File: src/rtl/alu_out_pkg.sv
// alu_out_pkg: shared types for the ALU output serializer.
//   ser_state_t : serializer FSM state (idle / random-access hold / streaming)
//   ser_mode_t  : mode requested alongside a load (mode_in)
package alu_out_pkg;

  typedef enum logic [1:0] {S_IDLE, S_HOLD, S_STREAM} ser_state_t;
  typedef enum logic {M_HOLD, M_STREAM} ser_mode_t;

endpackage

File: src/rtl/block_slice_mux.sv
// block_slice_mux: picks one BUS_W-wide block out of a DATA_W-wide word.
//   word  in  DATA_W  source word
//   idx   in  SEL_W   block index, 0 = most-significant block
//   slice out BUS_W   selected block, 0 when idx >= NBLK
module block_slice_mux #(
  parameter  int DATA_W = 16,
  parameter  int BUS_W  = 8,
  localparam int NBLK   = DATA_W / BUS_W,
  localparam int SEL_W  = (NBLK > 1) ? $clog2(NBLK) : 1
) (
  input  logic [DATA_W-1:0] word,
  input  logic [SEL_W-1:0]  idx,
  output logic [BUS_W-1:0]  slice
);

  always_comb begin
    slice = '0;
    for (int i = 0; i < NBLK; i++) begin
      if (idx == SEL_W'(i)) slice = word[DATA_W-1-i*BUS_W -: BUS_W];
    end
  end

endmodule

File: src/rtl/alu_result_serializer.sv
// alu_result_serializer: captures an ALU result and presents it BUS_W bits at a
// time, either as a random-access register (HOLD) or as an MSB-first stream
// under a valid/ready handshake (STREAM).
//   clk, rst_n          clock / async active-low reset
//   load, data_in       capture request and ALU result
//   mode_in             0 = HOLD, 1 = STREAM (sampled on an accepted load)
//   sel_blk             HOLD block select, 0 = MS block
//   out_data/valid/last registered output block, valid, last-block flag
//   out_ready           STREAM consumer ready
//   busy                STREAM transfer in progress
//   overrun, clr_ovr    sticky rejected-load flag and its synchronous clear
module alu_result_serializer
  import alu_out_pkg::*;
#(
  parameter  int DATA_W = 16,
  parameter  int BUS_W  = 8,
  localparam int NBLK   = DATA_W / BUS_W,
  localparam int SEL_W  = (NBLK > 1) ? $clog2(NBLK) : 1
) (
  input  logic              clk,
  input  logic              rst_n,
  input  logic              load,
  input  logic [DATA_W-1:0] data_in,
  input  logic              mode_in,
  input  logic [SEL_W-1:0]  sel_blk,
  output logic [BUS_W-1:0]  out_data,
  output logic              out_valid,
  input  logic              out_ready,
  output logic              out_last,
  output logic              busy,
  output logic              overrun,
  input  logic              clr_ovr
);

  if ((DATA_W % BUS_W) != 0 || DATA_W < BUS_W) begin : g_bad_width
    $error("alu_result_serializer: DATA_W must be a non-zero multiple of BUS_W");
  end

  localparam logic [SEL_W-1:0] LAST_IDX = SEL_W'(NBLK - 1);

  ser_state_t         state_q, state_d;
  logic [DATA_W-1:0]  cap_q, cap_d;
  logic [SEL_W-1:0]   idx_q, idx_d;
  logic [BUS_W-1:0]   data_q, data_d;
  logic               valid_q, valid_d;
  logic               last_q, last_d;
  logic               busy_q, busy_d;
  logic               ovr_q, ovr_d;

  logic               hs, fin, load_ok;
  logic [SEL_W-1:0]   sel_idx;
  logic [BUS_W-1:0]   slice;

  // Outputs are computed from the *next* state/capture so that the block
  // appears one cycle after the load or the sel_blk / index change.
  block_slice_mux #(.DATA_W(DATA_W), .BUS_W(BUS_W)) u_mux (
    .word  (cap_d),
    .idx   (sel_idx),
    .slice (slice)
  );

  always_comb begin
    state_d = state_q;
    cap_d   = cap_q;
    idx_d   = idx_q;
    ovr_d   = ovr_q;

    // valid is always high in STREAM, so ready alone forms the handshake
    hs      = (state_q == S_STREAM) && out_ready;
    fin     = hs && last_q;
    load_ok = load && ((state_q != S_STREAM) || fin);

    if (clr_ovr)          ovr_d = 1'b0;
    if (load && !load_ok) ovr_d = 1'b1;   // set beats clear

    case (state_q)
      S_STREAM: if (hs) begin
        if (last_q) state_d = S_IDLE;
        else        idx_d   = idx_q + SEL_W'(1);
      end
      default: ;
    endcase

    if (load_ok) begin
      cap_d   = data_in;
      idx_d   = '0;
      state_d = (ser_mode_t'(mode_in) == M_STREAM) ? S_STREAM : S_HOLD;
    end

    if (NBLK == 1)               sel_idx = '0;
    else if (state_d == S_HOLD)  sel_idx = sel_blk;
    else                         sel_idx = idx_d;

    valid_d = (state_d != S_IDLE);
    busy_d  = (state_d == S_STREAM);
    // out-of-range sel never equals LAST_IDX, so last drops with the data
    last_d  = valid_d && ((NBLK == 1) || (sel_idx == LAST_IDX));
    data_d  = valid_d ? slice : '0;
  end

  always_ff @(posedge clk or negedge rst_n) begin
    if (!rst_n) begin
      state_q <= S_IDLE;
      cap_q   <= '0;
      idx_q   <= '0;
      data_q  <= '0;
      valid_q <= 1'b0;
      last_q  <= 1'b0;
      busy_q  <= 1'b0;
      ovr_q   <= 1'b0;
    end else begin
      state_q <= state_d;
      cap_q   <= cap_d;
      idx_q   <= idx_d;
      data_q  <= data_d;
      valid_q <= valid_d;
      last_q  <= last_d;
      busy_q  <= busy_d;
      ovr_q   <= ovr_d;
    end
  end

  assign out_data  = data_q;
  assign out_valid = valid_q;
  assign out_last  = last_q;
  assign busy      = busy_q;
  assign overrun   = ovr_q;

endmodule

File: config.mk
export PLATFORM = ihp-sg13g2
export DESIGN_NAME = alu_result_serializer
export DESIGN_NICKNAME = d
export VERILOG_FILES = /design/src/rtl/alu_out_pkg.sv /design/src/rtl/block_slice_mux.sv /design/src/rtl/alu_result_serializer.sv
export SDC_FILE = /design/constraint.sdc
export NUM_CORES = 1
export LEC_CHECK = 0
export BUFFER_PORTS_ARGS = -buffer_cell sg13g2_buf_4
export CORE_MARGIN = 20
export CORE_UTILIZATION = 48
export DETAILED_ROUTE_END_ITERATION = 12
export GPL_ROUTABILITY_DRIVEN = 0
export PLACE_DENSITY = 0.77
export SLEW_MARGIN = 30
export SYNTH_ARGS = -nofsm -noshare
export SYNTH_HDL_FRONTEND = slang
export SYNTH_SLANG_ARGS = --single-unit
File: constraint.sdc
create_clock -name clk -period 1.1 [get_ports clk]
set_input_delay 0.22 -clock clk [delete_from_list [all_inputs] [get_ports clk]]
set_output_delay 0.22 -clock clk [all_outputs]
set_load 0.005 [all_outputs]
# Yosys cells after proc, flatten, opt, wreduce, memory -nomap -nowiden

Cells that the tools add are included.
W data, S select, Z words.

Eq/ne operators: 4
Add/subtract/negate cells: 1
Reductions and logical operators: 9
Muxes and demuxes: 15

Operators with widths:

| kind                  | number |
|---|---|
| $mux W16              | 1 |
| $mux W8               | 2 |
| $mux W2               | 5 |
| $mux W1               | 7 |
| $logic_and A1 B1 Y1   | 5 |
| $eq A2 B2 Y1 const B  | 2 |
| $reduce_bool A2 Y1    | 2 |
| $eq A2 B1 Y1 const B  | 1 |
| $ne A2 B2 Y1 const B  | 1 |
| $add A1 B1 Y1 const B | 1 |
| $logic_not A1 Y1      | 1 |
| $logic_or A1 B1 Y1    | 1 |

Word-level logic and storage cells: 37
Flip-flop bits (word level): 31

# Longest topological paths before layout

Gate-level depths: netlist of the first run.

Depth in word-level cells: 10
Gate-level depth with buffers: 7
Depth with buffers taken out: 5

# Hierarchy

Synthesis of the first run repeated with hierarchy kept, for this count alone.

Cells, all modules: 94
Area total of the unflattened synthesis: 2389.6 um^2

Modules (own cells, without submodules):

| module                | sequential area each (um^2) | area an instance (um^2) | times used | cells an instance |
|---|---|---|---|---|
| alu_result_serializer | 1518.7                      | 2199.1                  | 1          | 85 |
| block_slice_mux       | 0.0                         | 190.5                   | 1          | 9 |

# Least setup slack after synthesis of the first run

No wires, ideal clock.

Kind: register to register
Start: reg state_q[0]
End: reg data_q[2] (netlist: out_data[2])
Cell stages (with the launch flop): 8
Path buffers: 2
Library setup time: 122 ps
Slack: 6 ps
Arrival: 973 ps
Cells stage by stage: dfrbpq_1 -> nand2b_2 -> o21ai_1 -> buf_8 -> buf_16 -> mux2_2 -> and2_1 -> mux2_1

Elaborated cells on any way between the ends: 19
Classes of those cells: eq/ne (3); mux (11); reduce/logical (5)

RTL lines:

| element                 | line                         | source |
|---|---|---|
| start, declared         | alu_result_serializer.sv:41  | `ser_state_t state_q, state_d;` |
| start signal, assigned  | alu_result_serializer.sv:112 | `state_q <= state_d;` |
| $eq A2 B2 Y1            | alu_result_serializer.sv:69  | `hs = (state_q == S_STREAM) && out_ready;` |
| $logic_and A1 B1 Y1     | alu_result_serializer.sv:69  |  |
| $logic_and A1 B1 Y1     | alu_result_serializer.sv:70  | `fin = hs && last_q;` |
| $logic_or A1 B1 Y1 (*)  | alu_result_serializer.sv:71  | `load_ok = load && ((state_q != S_STREAM) \|\| fin);` |
| $logic_and A1 B1 Y1 (*) | alu_result_serializer.sv:71  |  |
| $mux W16 (*)            | alu_result_serializer.sv:84  | `if (load_ok) begin` |
| named net cap_d[2]      | alu_result_serializer.sv:42  | `logic [DATA_W-1:0] cap_q, cap_d;` |
| $mux W8 (*)             | block_slice_mux.sv:19        | `if (idx == SEL_W'(i)) slice = word[DATA_W-1-i*BUS_W -: BUS_W];` |
| $mux W8 (*)             | alu_result_serializer.sv:98  | `data_d = valid_d ? slice : '0;` |
| named net data_d[2]     | alu_result_serializer.sv:44  | `logic [BUS_W-1:0] data_q, data_d;` |
| end signal, assigned    | alu_result_serializer.sv:115 | `data_q <= data_d;` |
| end, declared           | alu_result_serializer.sv:44  |  |

The timed path passes the listed nets; every way through them passes the cells marked *.
A chain may end at the register's enable or synchronous reset.

# Final worst setup path of the first run

Start: reg state_q[0]
End: reg data_q[6] (netlist: out_data[6])

Same word-level chain as after synthesis.

==> results of run 1 <==
## what timing repair did
action / 4_1_cts / 5_1_grt
gates resized for setup: 0 / 1
setup endpoints to repair: 8 / 8
gates cloned: 0 / 0
setup buffers: 1 / 2
## metal layers
layer | wire length [um] | vias up | track usage (%)
Metal5 | 0 | - | 0
Metal4 | 49 | 0 | 0
Metal3 | 1870 | 12 | 8.20
Metal2 | 2120 | 397 | 12.2
Metal1 | - | 495 | -
## registers in the layout, indices dropped and copies added (netlist names)
register and count:
out_last 1, overrun 1, out_data 8, out_valid 1
busy 1, cap_q 16, idx_q 1, state_q 2
## final cells by class
cell class	instances	area, um2	area share [%]
clock buffer	9	131	4.05
clock inverter	1	5.44	0.169
inverter	4	21.8	0.676
multi-input combinational	63	840	26.1
sequential	31	1520	47.1
timing repair buffer	56	706	21.9
## cell usage in the layout (no fill, tap or decap)
master    Yosys  layout
a21oi_1       1       1
nand2b_1      2       2
buf_2         1       2
buf_8         1       3
a22oi_1       2       2
dfrbpq_1     31      31
and2_2        1       1
buf_1         1      17
and2_1       17      17
mux2_1       10       9
o21ai_1       6       6
mux2_2       16      17
nand2b_2      1       1
buf_4         1      43
nor2b_1       2       2
nor2_1        5       5
inv_1         4       5
## worst min-delay path by stage
| stage | end | slack [ns] | cells after the start |
|---|---|---|---|
| 6_report | cap_q[4] | 0.22 | 1 |
| 5_1_grt | cap_q[7] | 0.21 | 1 |
| 4_1_cts | cap_q[4] | 0.22 | 1 |
| 3_5_place_dp | cap_q[5] | 0.32 | 1 |
| 3_3_place_gp | cap_q[5] | 0.32 | 1 |
| 2_1_floorplan | overrun | 0.31 | 2 |
## metrics by stage
stage               setup WS [ns]  TNS, ns  util [%]  cells  hold WS (ns)
floorplan                 0.00573        0         -    103         0.307
global placement          -0.0933   -0.673      62.9    151         0.316
detailed placement         -0.107   -0.744      62.9    151         0.316
CTS                       -0.0151  -0.0446      65.9    162         0.216
global route              -0.0786   -0.492      66.2    164         0.208
finish                    -0.0132  -0.0235      66.2    164         0.219
## power groups by stage
stage          logic (W)  registers [W]  clock network (W)
3_3_place_gp     0.00115        0.00225                  0
4_1_cts          0.00119        0.00224           0.000565
6_report         0.00118        0.00223           0.000554
3_5_place_dp     0.00117        0.00225                  0
5_1_grt          0.00129        0.00226           0.000613
2_1_floorplan   0.000727        0.00224                  0
## worst max-delay path, delay by kind of cell, from the launching register on
kind | cells | cell delay [ns]
AND/OR/NAND/NOR | 2 | 0.18
multiplexers | 2 | 0.29
buffers and inverters | 2 | 0.22
AO/OA/AOI/OAI | 1 | 0.12
flip-flops | 1 | 0.18
## cells by family after synthesis
logic type	share of synthesized area, %
flops	61.3
simple gates	10.2
mux	20.2
compound gates	3.44
buf+inv	4.90
==> results.md, run 1 <==
* Outcome: complete, but fails checks
* Failing checks: setup timing
* Reg-to-reg critical path startpoint: state_q[0]
* Deepest clock path buffer count at 2
* Syn Area/Cell at 24.1 um2
* Cts bufs inserted at 9
* CTS Sinks at 31
* Clk slew on worst S/H paths at roughly 0.040 ns
* Sequential power share at 56.3%
* Tot Pwr at 0.00397 W
* Hold Path Class: in -> async
* Seq/Total Area, Yosys at 61.3%
* Slowest cell on the critical path: dfrbpq_1
* Global-route wire length before repair at between 6000 and 7000 um
* Power share of the clock group at 14.0%
* Critical path's largest stage delay at approximately 0.18 ns
* Internal at between 0.003 and 0.004 W
* Synthesized area at roughly 2500 um2
* Max-fanout violation count at 0
* Worst-case reg-to-reg path depth at 7
* Initial antenna violation count at 0
* # DRC at 0
* Via count at 904
* Crit-path cells: nand2b_2 -> o21ai_1 -> buf_2 -> buf_8 -> mux2_2 -> and2_1 -> mux2_1
* Max-cap violation count at 0
* Relative slew margins at between 90% and 100%
* CP Data Arrival Time at around 1.2 ns
* F_max at 898 MHz
* Total gr overflow at 0
* Comb pwr share at 29.7%
* Initial DRC count at 40
* CTS tree: done
* Via density at 5.51
* Power Dens Cells at between 1000 and 1500 nW/um2
* Top-count cell post-synth: dfrbpq_1
* DRT Pass-1 Iters at 4
* Leakage power at ~130 nW
* Post-Syn Instances at 103
* Startpoint types: flip-flop
* Post-Layout Inst Area at approximately 3200 um2
* Crit Path Max Fanout at 7
* Switching power total at 0.000729 W
* Final net count at ~190
* Worst r2r dst: out_data[6]
* Syn nets at around 130
* RSZ-0062 raised after global routing: true
* Share of layout cells above drive strength 1 at roughly 40%
* Slew @ Worst Pin at around 0.21 ns
* Post-synth top area cell: dfrbpq_1
* Gr usage total at about 5.0%
* Number of fill cells at 230
* Tap Cells at 0
* Hold Fails Final Rpt at 0
* Ant. Diodes at 0
* Core Footprint at slightly below 5000 um2
* CTS root buf: buf_4
* Post-layout min period at 1.11 ns
* Die area at ~13,000 um2
* Final clock skew at ~0.0041 ns
* DIE WIDTH at 112 um
* Main synth FF type: dfrbpq_1
* Dpl cell area at between 3000 and 4000 um2
* DRT antenna net count at 0
* R2R setup slack at -0.01 ns
* Flop and latch count out of synthesis at 31
* Synth warn at 1
* Worst vdd ir at 8710 uV
* Starting Density at approximately half
* # rows at 18
* Pin count of the biggest net entering global routing at 9
* Tcrit/Tclk final at 101%
* CP Class: reg -> reg
* Worst-skew pair later-pin latency at about 0.21 ns
* Port buffer count at 34
* Critical Path Source: state_q[0]
* Critical path capture point type: flip-flop
* Worst Setup EP: out_data[6]
* Min setup slack post-route at -0.0132 ns
* Sw Ratio at between 15 and 20%
* H-Tree Depth at 3
* Slew Limit Fails at 0
* I/O pins at 35
* Detail Placement HPWL at ~3200 um
* DIE HEIGHT at 112 um
* Top cell type's share of synthesized area at 61.3%
* Vias in the first global route at approximately 1,000
* Synth area leaders: dfrbpq_1 (61%), mux2_2 (13%), mux2_1 (7.3%), and2_1 (6.2%), o21ai_1 (2.2%)
* Distinct cells, synth at 18
* Routed len/inst at 24.6 um
* Leading cell types by count after synthesis: dfrbpq_1 (31), and2_1 (17), mux2_2 (16)
* Hold_buf cts at 0
* CP required at about 1.2 ns
* Final wirelength at 4040 um
* Final setup violation count at 2
* Layout area overhead at 30.0%
No activity file was read; power rests on OpenSTA's default activity.
==> run 2: changes to the inputs <==
--- a/config.mk
+++ b/config.mk
@@ -7,10 +7,8 @@
 export LEC_CHECK = 0
 export BUFFER_PORTS_ARGS = -buffer_cell sg13g2_buf_4
 export CORE_MARGIN = 20
-export CORE_UTILIZATION = 48
+export CORE_UTILIZATION = 34
 export DETAILED_ROUTE_END_ITERATION = 12
-export GPL_ROUTABILITY_DRIVEN = 0
-export PLACE_DENSITY = 0.77
 export SLEW_MARGIN = 30
 export SYNTH_ARGS = -nofsm -noshare
 export SYNTH_HDL_FRONTEND = slang
==> run 2 against run 1 <==
Compared with the run above:
- the run still ends with setup timing unresolved
- clock-buffer cell count did not move
- combinational power barely moved
- routed wire length rose by 13%
- clock skew fell by 0.00059 ns
- final area rose by 0.51%
- sequential cell count did not move
- critical path depth fell by 1
- sequential share of layout area fell by 0.18 points
- highest routed layer unchanged
==> results.md, run 2 (synthesis gave the netlist of run 1 again) <==
* Leakage power at 238 nW (+82%)
* CTS root buf: buf_4
* Core Footprint at 6740 um2 (+39%)
* Global-route wire length before repair at 6950 um (+8.2%)
* Post-layout min period at 1.14 ns (+0.0243 ns)
* Hold Path Class: in -> reg
* I/O pins at 35 (unchanged)
* Final wirelength at 4560 um (+13%)
* Outcome: complete, but fails checks
* Fin cells at 169 (+3.0%)
* Commonest non-fill, non-tap cells in the layout: buf_4 (47), dfrbpq_1 (30), buf_1 (21)
* Clk slew on worst S/H paths at 0.04 ns (about the same)
* CP required at 1.20 ns (about the same)
* Number of fill cells at 415 (+80%)
* DIE WIDTH at 125 um (+12%)
* Detail Placement HPWL at 3540 um (+11%)
* Slew @ Worst Pin at 0.230 ns (+0.0200 ns)
* Most common cell after layout, fill and taps aside: buf_4
* Dpl cell area at 3040 um2 (-0.83%)
* Deepest clock path buffer count at 2 (unchanged)
* CP Data Arrival Time at 1.24 ns (+0.04 ns)
* Port buffer count at 34 (unchanged)
* Starting Density at 36.8% (-14 points)
* Share of layout cells above drive strength 1 at 40.2% (-0.62 points)
* Die area at 15,700 um2 (+26%)
* Worst-skew pair later-pin latency at 0.22 ns (about the same)
* Slew Limit Fails at 0 (unchanged)
* Vias in the first global route at 1,047 (+2.9%)
* H-Tree Depth at 3 (unchanged)
* Final setup violation count at 8 (+6)
* Max-cap violation count at 0 (unchanged)
* DRT Pass-1 Iters at 5 (+1)
* Post-Layout Inst Area at 3240 um2 (+0.51%)
* CP Class: reg -> reg
* Largest reg by FF count: cap_q
* Routability cong. at slightly below 0.5
* Multi-input gate area at 838 um2 (-0.22%)
* F_max at 879 MHz (-2.1%)
* Hold Fails Final Rpt at 0 (unchanged)
* # DRC at 0 (unchanged)
* Final net count at 193 (+2.7%)
* Via density at 5.67 (+2.8%)
* CTS tree: done
* DP Cell Count at 151 (unchanged)
* Initial antenna violation count at 0 (unchanged)
* Critical path capture point type: flip-flop
* Startpoint types: flip-flop
* Crit Path Max Fanout at 7 (unchanged)
* Max-fanout violation count at 0 (unchanged)
* Largest register FFs at 16 (unchanged)
* # rows at 21 (+3)
* Failing checks: setup timing
* Ant. Diodes at 0 (unchanged)
* Min setup slack post-route at -0.0375 ns (-0.0243 ns)
* Routed len/inst at 27.0 um (+9.5%)
* Cts bufs inserted at 9 (unchanged)
* Worst vdd ir at 6390 uV (-27%)
* RSZ-0062 raised after global routing: true
* DRT antenna net count at 0 (unchanged)
* Tap Cells at 0 (unchanged)
* Layout area overhead at 30.7%
* Total gr overflow at 0 (unchanged)
* Register area at 1520 um2 (+0.12%)
* Via count at 958 (+6.0%)
* Pin count of the biggest net entering global routing at 9 (unchanged)
* Final clock skew at 0.00351 ns (-0.000593 ns)
* Tcrit/Tclk final at 103% (+2.2 points)
* Gr usage total at 4.27% (-0.71 points)
* DIE HEIGHT at 125 um (+12%)
* CTS Sinks at 31 (unchanged)
* Power Dens Cells at 1240 nW/um2 (+0.46%)
* Relative slew margins at 90.8% (-0.80 points)
* Initial DRC count at 22 (-45%)
run 2: cell count changes in the layout (fill, tap and decap cells not counted), sizes merged:
cell and change:
buf +5
run 2: layer usage:
layer / routed length [um] / track usage [%] / share of wire, %
Metal3: 1850 / 6.35 / 40
Metal4: 47 / 0 / 1.0
Metal2: 2670 / 11.3 / 58
Metal5: 0 / 0 / 0
run 2: stage by stage:
stage | TNS (ns) | util (%) | hold slack (ns) | power (W) | setup WS (ns)
after floorplan | 0 | - | 0.307 | 0.00297 | 0.00573
after CTS | -0.244 | 47.4 | 0.182 | 0.00400 | -0.0452
after global placement | -0.640 | 45.0 | 0.316 | 0.00338 | -0.0869
final | -0.185 | 48.0 | 0.186 | 0.00401 | -0.0375
after detailed placement | -0.964 | 45.0 | 0.317 | 0.00342 | -0.135
after global routing | -0.844 | 48.0 | 0.173 | 0.00420 | -0.109
run 2: final timing paths:
path	startpoint	endpoint	slack, ns	depth (start not counted)
max in group asynchronous	rst_n	out_data[1]	0.61	2
worst min-delay path	mode_in	state_q[0]	0.19	2
worst max register to register	state_q[0]	out_data[1]	-0.04	6
worst min register to register	cap_q[5]	cap_q[5]	0.34	1
worst max-delay path	state_q[0]	out_data[1]	-0.04	6
min in group asynchronous	rst_n	state_q[0]	0.21	1
run 2: final cells by class:
class                           instances  share of cell area, %
Timing Repair Buffer                   61                   22.3
Clock inverter                          1                  0.168
Sequential cell                        31                   46.9
Multi-Input combinational cell         63                   25.9
Clock buffer                            9                   4.03
Inverter                                4                  0.672
run 2: what timing repair did:
item	CTS	global route
hold buffers	0	0
setup endpoints to repair	8	9
gates resized for setup	0	2
pin swaps	0	1
setup buffers	3	6
run 2: critical path, cell delays in order, from the launching register on:
cell and delay, ns:
dfrbpq_1 0.18, nand2b_2 0.11, o21ai_1 0.16, buf_4 0.18
mux2_2 0.20, and2_1 0.08, mux2_1 0.11
run 2: report_power, final:
part | internal (W) | switching, W | total (W)
logic | 0.000794 | 0.000415 | 0.00121
registers | 0.00214 | 0.0000960 | 0.00224
clock network | 0.000301 | 0.000255 | 0.000556
==> run 3: changes to the inputs <==
--- a/config.mk
+++ b/config.mk
@@ -6,10 +6,12 @@
 export NUM_CORES = 1
 export LEC_CHECK = 0
 export BUFFER_PORTS_ARGS = -buffer_cell sg13g2_buf_4
+export CAP_MARGIN = 20
 export CORE_MARGIN = 20
 export CORE_UTILIZATION = 34
 export DETAILED_ROUTE_END_ITERATION = 12
 export SLEW_MARGIN = 30
 export SYNTH_ARGS = -nofsm -noshare
 export SYNTH_HDL_FRONTEND = slang
+export SYNTH_HIERARCHICAL = 1
 export SYNTH_SLANG_ARGS = --single-unit
==> run 3 against run 2 <==
Compared with the run above:
- the run still ends with setup timing unresolved
- worst setup slack worse by 0.0054 ns
- fmax down 0.48%
- clock-buffer cell count up 6
- worst hold slack worse by 0.027 ns
- synthesized cell count down 8.7%
- sequential share of layout area down 0.28 points
- total power down 3.7%
- register-to-register slack about the same
- die area down 2.4%
- critical endpoint is now out_data[6]
==> results.md, run 3 <==
* Outcome: complete, but fails checks
* Failing checks: setup timing
* Cts bufs inserted at 9 (unchanged)
* Top-count cell post-synth: dfrbpq_1
* Number of fill cells at 383 (-7.7%)
* Fin cells at 171 (+1.2%)
* Hold Fails Final Rpt at 0 (unchanged)
* Synth area leaders: dfrbpq_1 (64%), mux2_1 (14%), mux2_2 (5.8%), nor2b_1 (4.2%), o21ai_1 (2.3%)
* Final clock skew at 0.00394 ns (+0.000428 ns)
* Dpl cell area at 3040 um2 (+0.12%)
* Port buffer count at 34 (unchanged)
* Metal3 Wirelength at 1800 um (-2.3%)
* Most common cell after layout, fill and taps aside: buf_4
* Crit-path cells: nand2b_2 -> o21ai_1 -> o21ai_1 -> mux2_1 -> buf_8 -> mux2_1 -> nor2b_1
* Metal4 WL at 21 um (-55%)
* Global-route wire length before repair at 6850 um (-1.4%)
* Crit Path Max Fanout at 8 (+1)
* DRT Pass-1 Iters at 4 (-1)
* Max-fanout violation count at 0 (unchanged)
* Register area at 1520 um2 (+0.12%)
* DRT antenna net count at 0 (unchanged)
* Max-cap violation count at 0 (unchanged)
* Initial antenna violation count at 0 (unchanged)
* F_max at 875 MHz (-0.48%)
* Min setup slack post-route at -0.0429 ns (-0.00545 ns)
* Commonest non-fill, non-tap cells in the layout: buf_4 (43), buf_1 (32), dfrbpq_1 (29)
* Relative slew margins at 92.5% (+1.7 points)
* Multi-input gate area at 797 um2 (-5.0%)
* Worst-skew pair later-pin latency at 0.22 ns (about the same)
* Slew Limit Fails at 0 (unchanged)
* DRT Metal2 WL at 2560 um (-4.0%)
* Syn nets at 117 (-7.1%)
* Distinct cells, synth at 18 (unchanged)
* Post-synth top area cell: dfrbpq_1
* DIE WIDTH at 124 um (-1.2%)
* Ant. Diodes at 0 (unchanged)
* DIE HEIGHT at 124 um (-1.2%)
* Largest reg by FF count: cap_q
* Via density at 5.32 (-6.2%)
* Deepest clock path buffer count at 2 (unchanged)
* DP Cell Count at 152 (+0.66%)
* Top cell type's share of synthesized area at 63.6% (+2.3 points)
* DP Worst Slack at -0.109 ns (+0.0264 ns)
* Startpoint types: flip-flop
* Critical path capture point type: flip-flop
* CP Data Arrival Time at 1.24 ns (about the same)
* Initial DRC count at 53 (+140%)
* Critical path's largest stage delay at 0.20 ns (about the same)
* Clk slew on worst S/H paths at 0.04 ns (about the same)
* H-Tree Depth at 3 (unchanged)
* Via count at 909 (-5.1%)
* Hold Path Class: in -> reg
* Layout area overhead at 36.5%
* Post-Syn Instances at 94 (-8.7%)
* CP Class: reg -> reg
* Total gr overflow at 0 (unchanged)
* Starting Density at 36.0% (-0.71 points)
* Leakage power at 234 nW (-1.7%)
* Core Footprint at 6630 um2 (-1.7%)
* Final setup violation count at 8 (unchanged)
* Routability cong. at 0.513 (+5.6%)
* Main synth FF type: dfrbpq_1
* # rows at 21 (unchanged)
* Worst vdd ir at 5510 uV (-14%)
* Vias in the first global route at 1,039 (-0.76%)
* Setup TNS at -0.247 ns (-0.0618 ns)
* CP required at 1.19 ns (about the same)
* Slew @ Worst Pin at 0.189 ns (-0.0417 ns)
* RSZ-0062 raised after global routing: true
* Detail Placement HPWL at 3440 um (-2.8%)
* Post-Layout Inst Area at 3260 um2 (+0.73%)
* CTS root buf: buf_4
* Die area at 15,300 um2 (-2.4%)
* Routed len/inst at 25.6 um (-5.0%)
* Post-layout min period at 1.14 ns (+0.00545 ns)
* Worst path top cell family by delay: multiplexers
* Tap Cells at 0 (unchanged)
* Share of layout cells above drive strength 1 at 35.7% (-4.6 points)
* Buffers and inverters on the worst path at 1 (unchanged)
* Final net count at 189 (-2.1%)
* Slowest cell on the critical path: dfrbpq_2
* Leading cell types by count after synthesis: dfrbpq_1 (31), mux2_1 (18), nor2b_1 (11)
* Seq/Total Area, Yosys at 63.6% (+2.3 points)
* Final wirelength at 4390 um (-3.8%)
* Final hold slack at 0.158 ns (-0.0271 ns)
* Synth warn at 4 (+3)
* CTS Sinks at 31 (unchanged)
* I/O pins at 35 (unchanged)
* CTS tree: done
* Largest register FFs at 16 (unchanged)
* Flop and latch count out of synthesis at 31 (unchanged)
* Pin count of the biggest net entering global routing at 9 (unchanged)
* Syn Area/Cell at 25.4 um2 (+5.6%)
* Gr usage total at 4.22% (-0.052 points)
* Tcrit/Tclk final at 104% (+0.50 points)
* # DRC at 0 (unchanged)
* Power Dens Cells at 1180 nW/um2 (-4.4%)
* Synthesized area at 2390 um2 (-3.6%)
[run 3: final timing paths]
path	startpoint	endpoint	slack, ns	cells after the start
worst max-delay path	state_q[0]	out_data[6]	-0.04	7
worst min-delay path	mode_in	state_q[0]	0.16	2
worst max register to register	state_q[0]	out_data[6]	-0.04	7
worst min register to register	overrun	overrun	0.31	2
max in group asynchronous	rst_n	cap_q[15]	0.65	2
min in group asynchronous	rst_n	out_valid	0.20	1
[run 3: cell type report]
class / count / share of cell area, %
multi-input combinational: 59 / 24.4
clock inverter: 1 / 0.167
clock buffer: 15 / 5.34
sequential: 31 / 46.7
timing repair buffer: 63 / 23.1
inverter: 2 / 0.334
[run 3: worst reg2reg max path: stages, from the launching register on]
cell	delay, ns
dfrbpq_2	0.20
nand2b_2	0.12
o21ai_1	0.12
o21ai_1	0.10
mux2_1	0.16
buf_8	0.10
mux2_1	0.13
nor2b_1	0.09
[run 3: logic make-up after synthesis]
| kind of cell | after synthesis | share of synthesized area, % |
|---|---|---|
| AOI/OAI and AO/OA | 10 | 3.95 |
| buffers and inverters | 4 | 3.34 |
| DFF | 31 | 63.6 |
| muxes | 25 | 19.5 |
| and+or+nand+nor | 24 | 9.64 |
[run 3: what timing repair did]
item,4_1_cts,5_1_grt
pin swaps,4,1
setup buffers,3,0
hold buffers,0,0
resized for setup,1,2
endpoints found under the setup margin,8,8
endpoints found under the hold margin,0,0
[run 3: metrics by stage]
step	util, %	total power (W)
3_3_place_gp	45.9	0.00319
6_report	49.2	0.00386
4_1_cts	48.9	0.00389
3_5_place_dp	45.9	0.00322
2_1_floorplan	-	0.00280
5_1_grt	49.2	0.00404
[run 3: layer usage]
metal   GRT usage, %  part of all wire, %  up-vias
Metal5             0                    0        -
Metal4             0                 0.48        0
Metal3          6.37                   41        8
Metal2          11.1                   58      402
Metal1             -                    -      499
[run 3: where the power goes]
part / switching, W / internal [W]
Combinational: 0.000343 / 0.000698
Sequential: 0.0000963 / 0.00208
Clock: 0.000279 / 0.000362
Total: 0.000718 / 0.00314
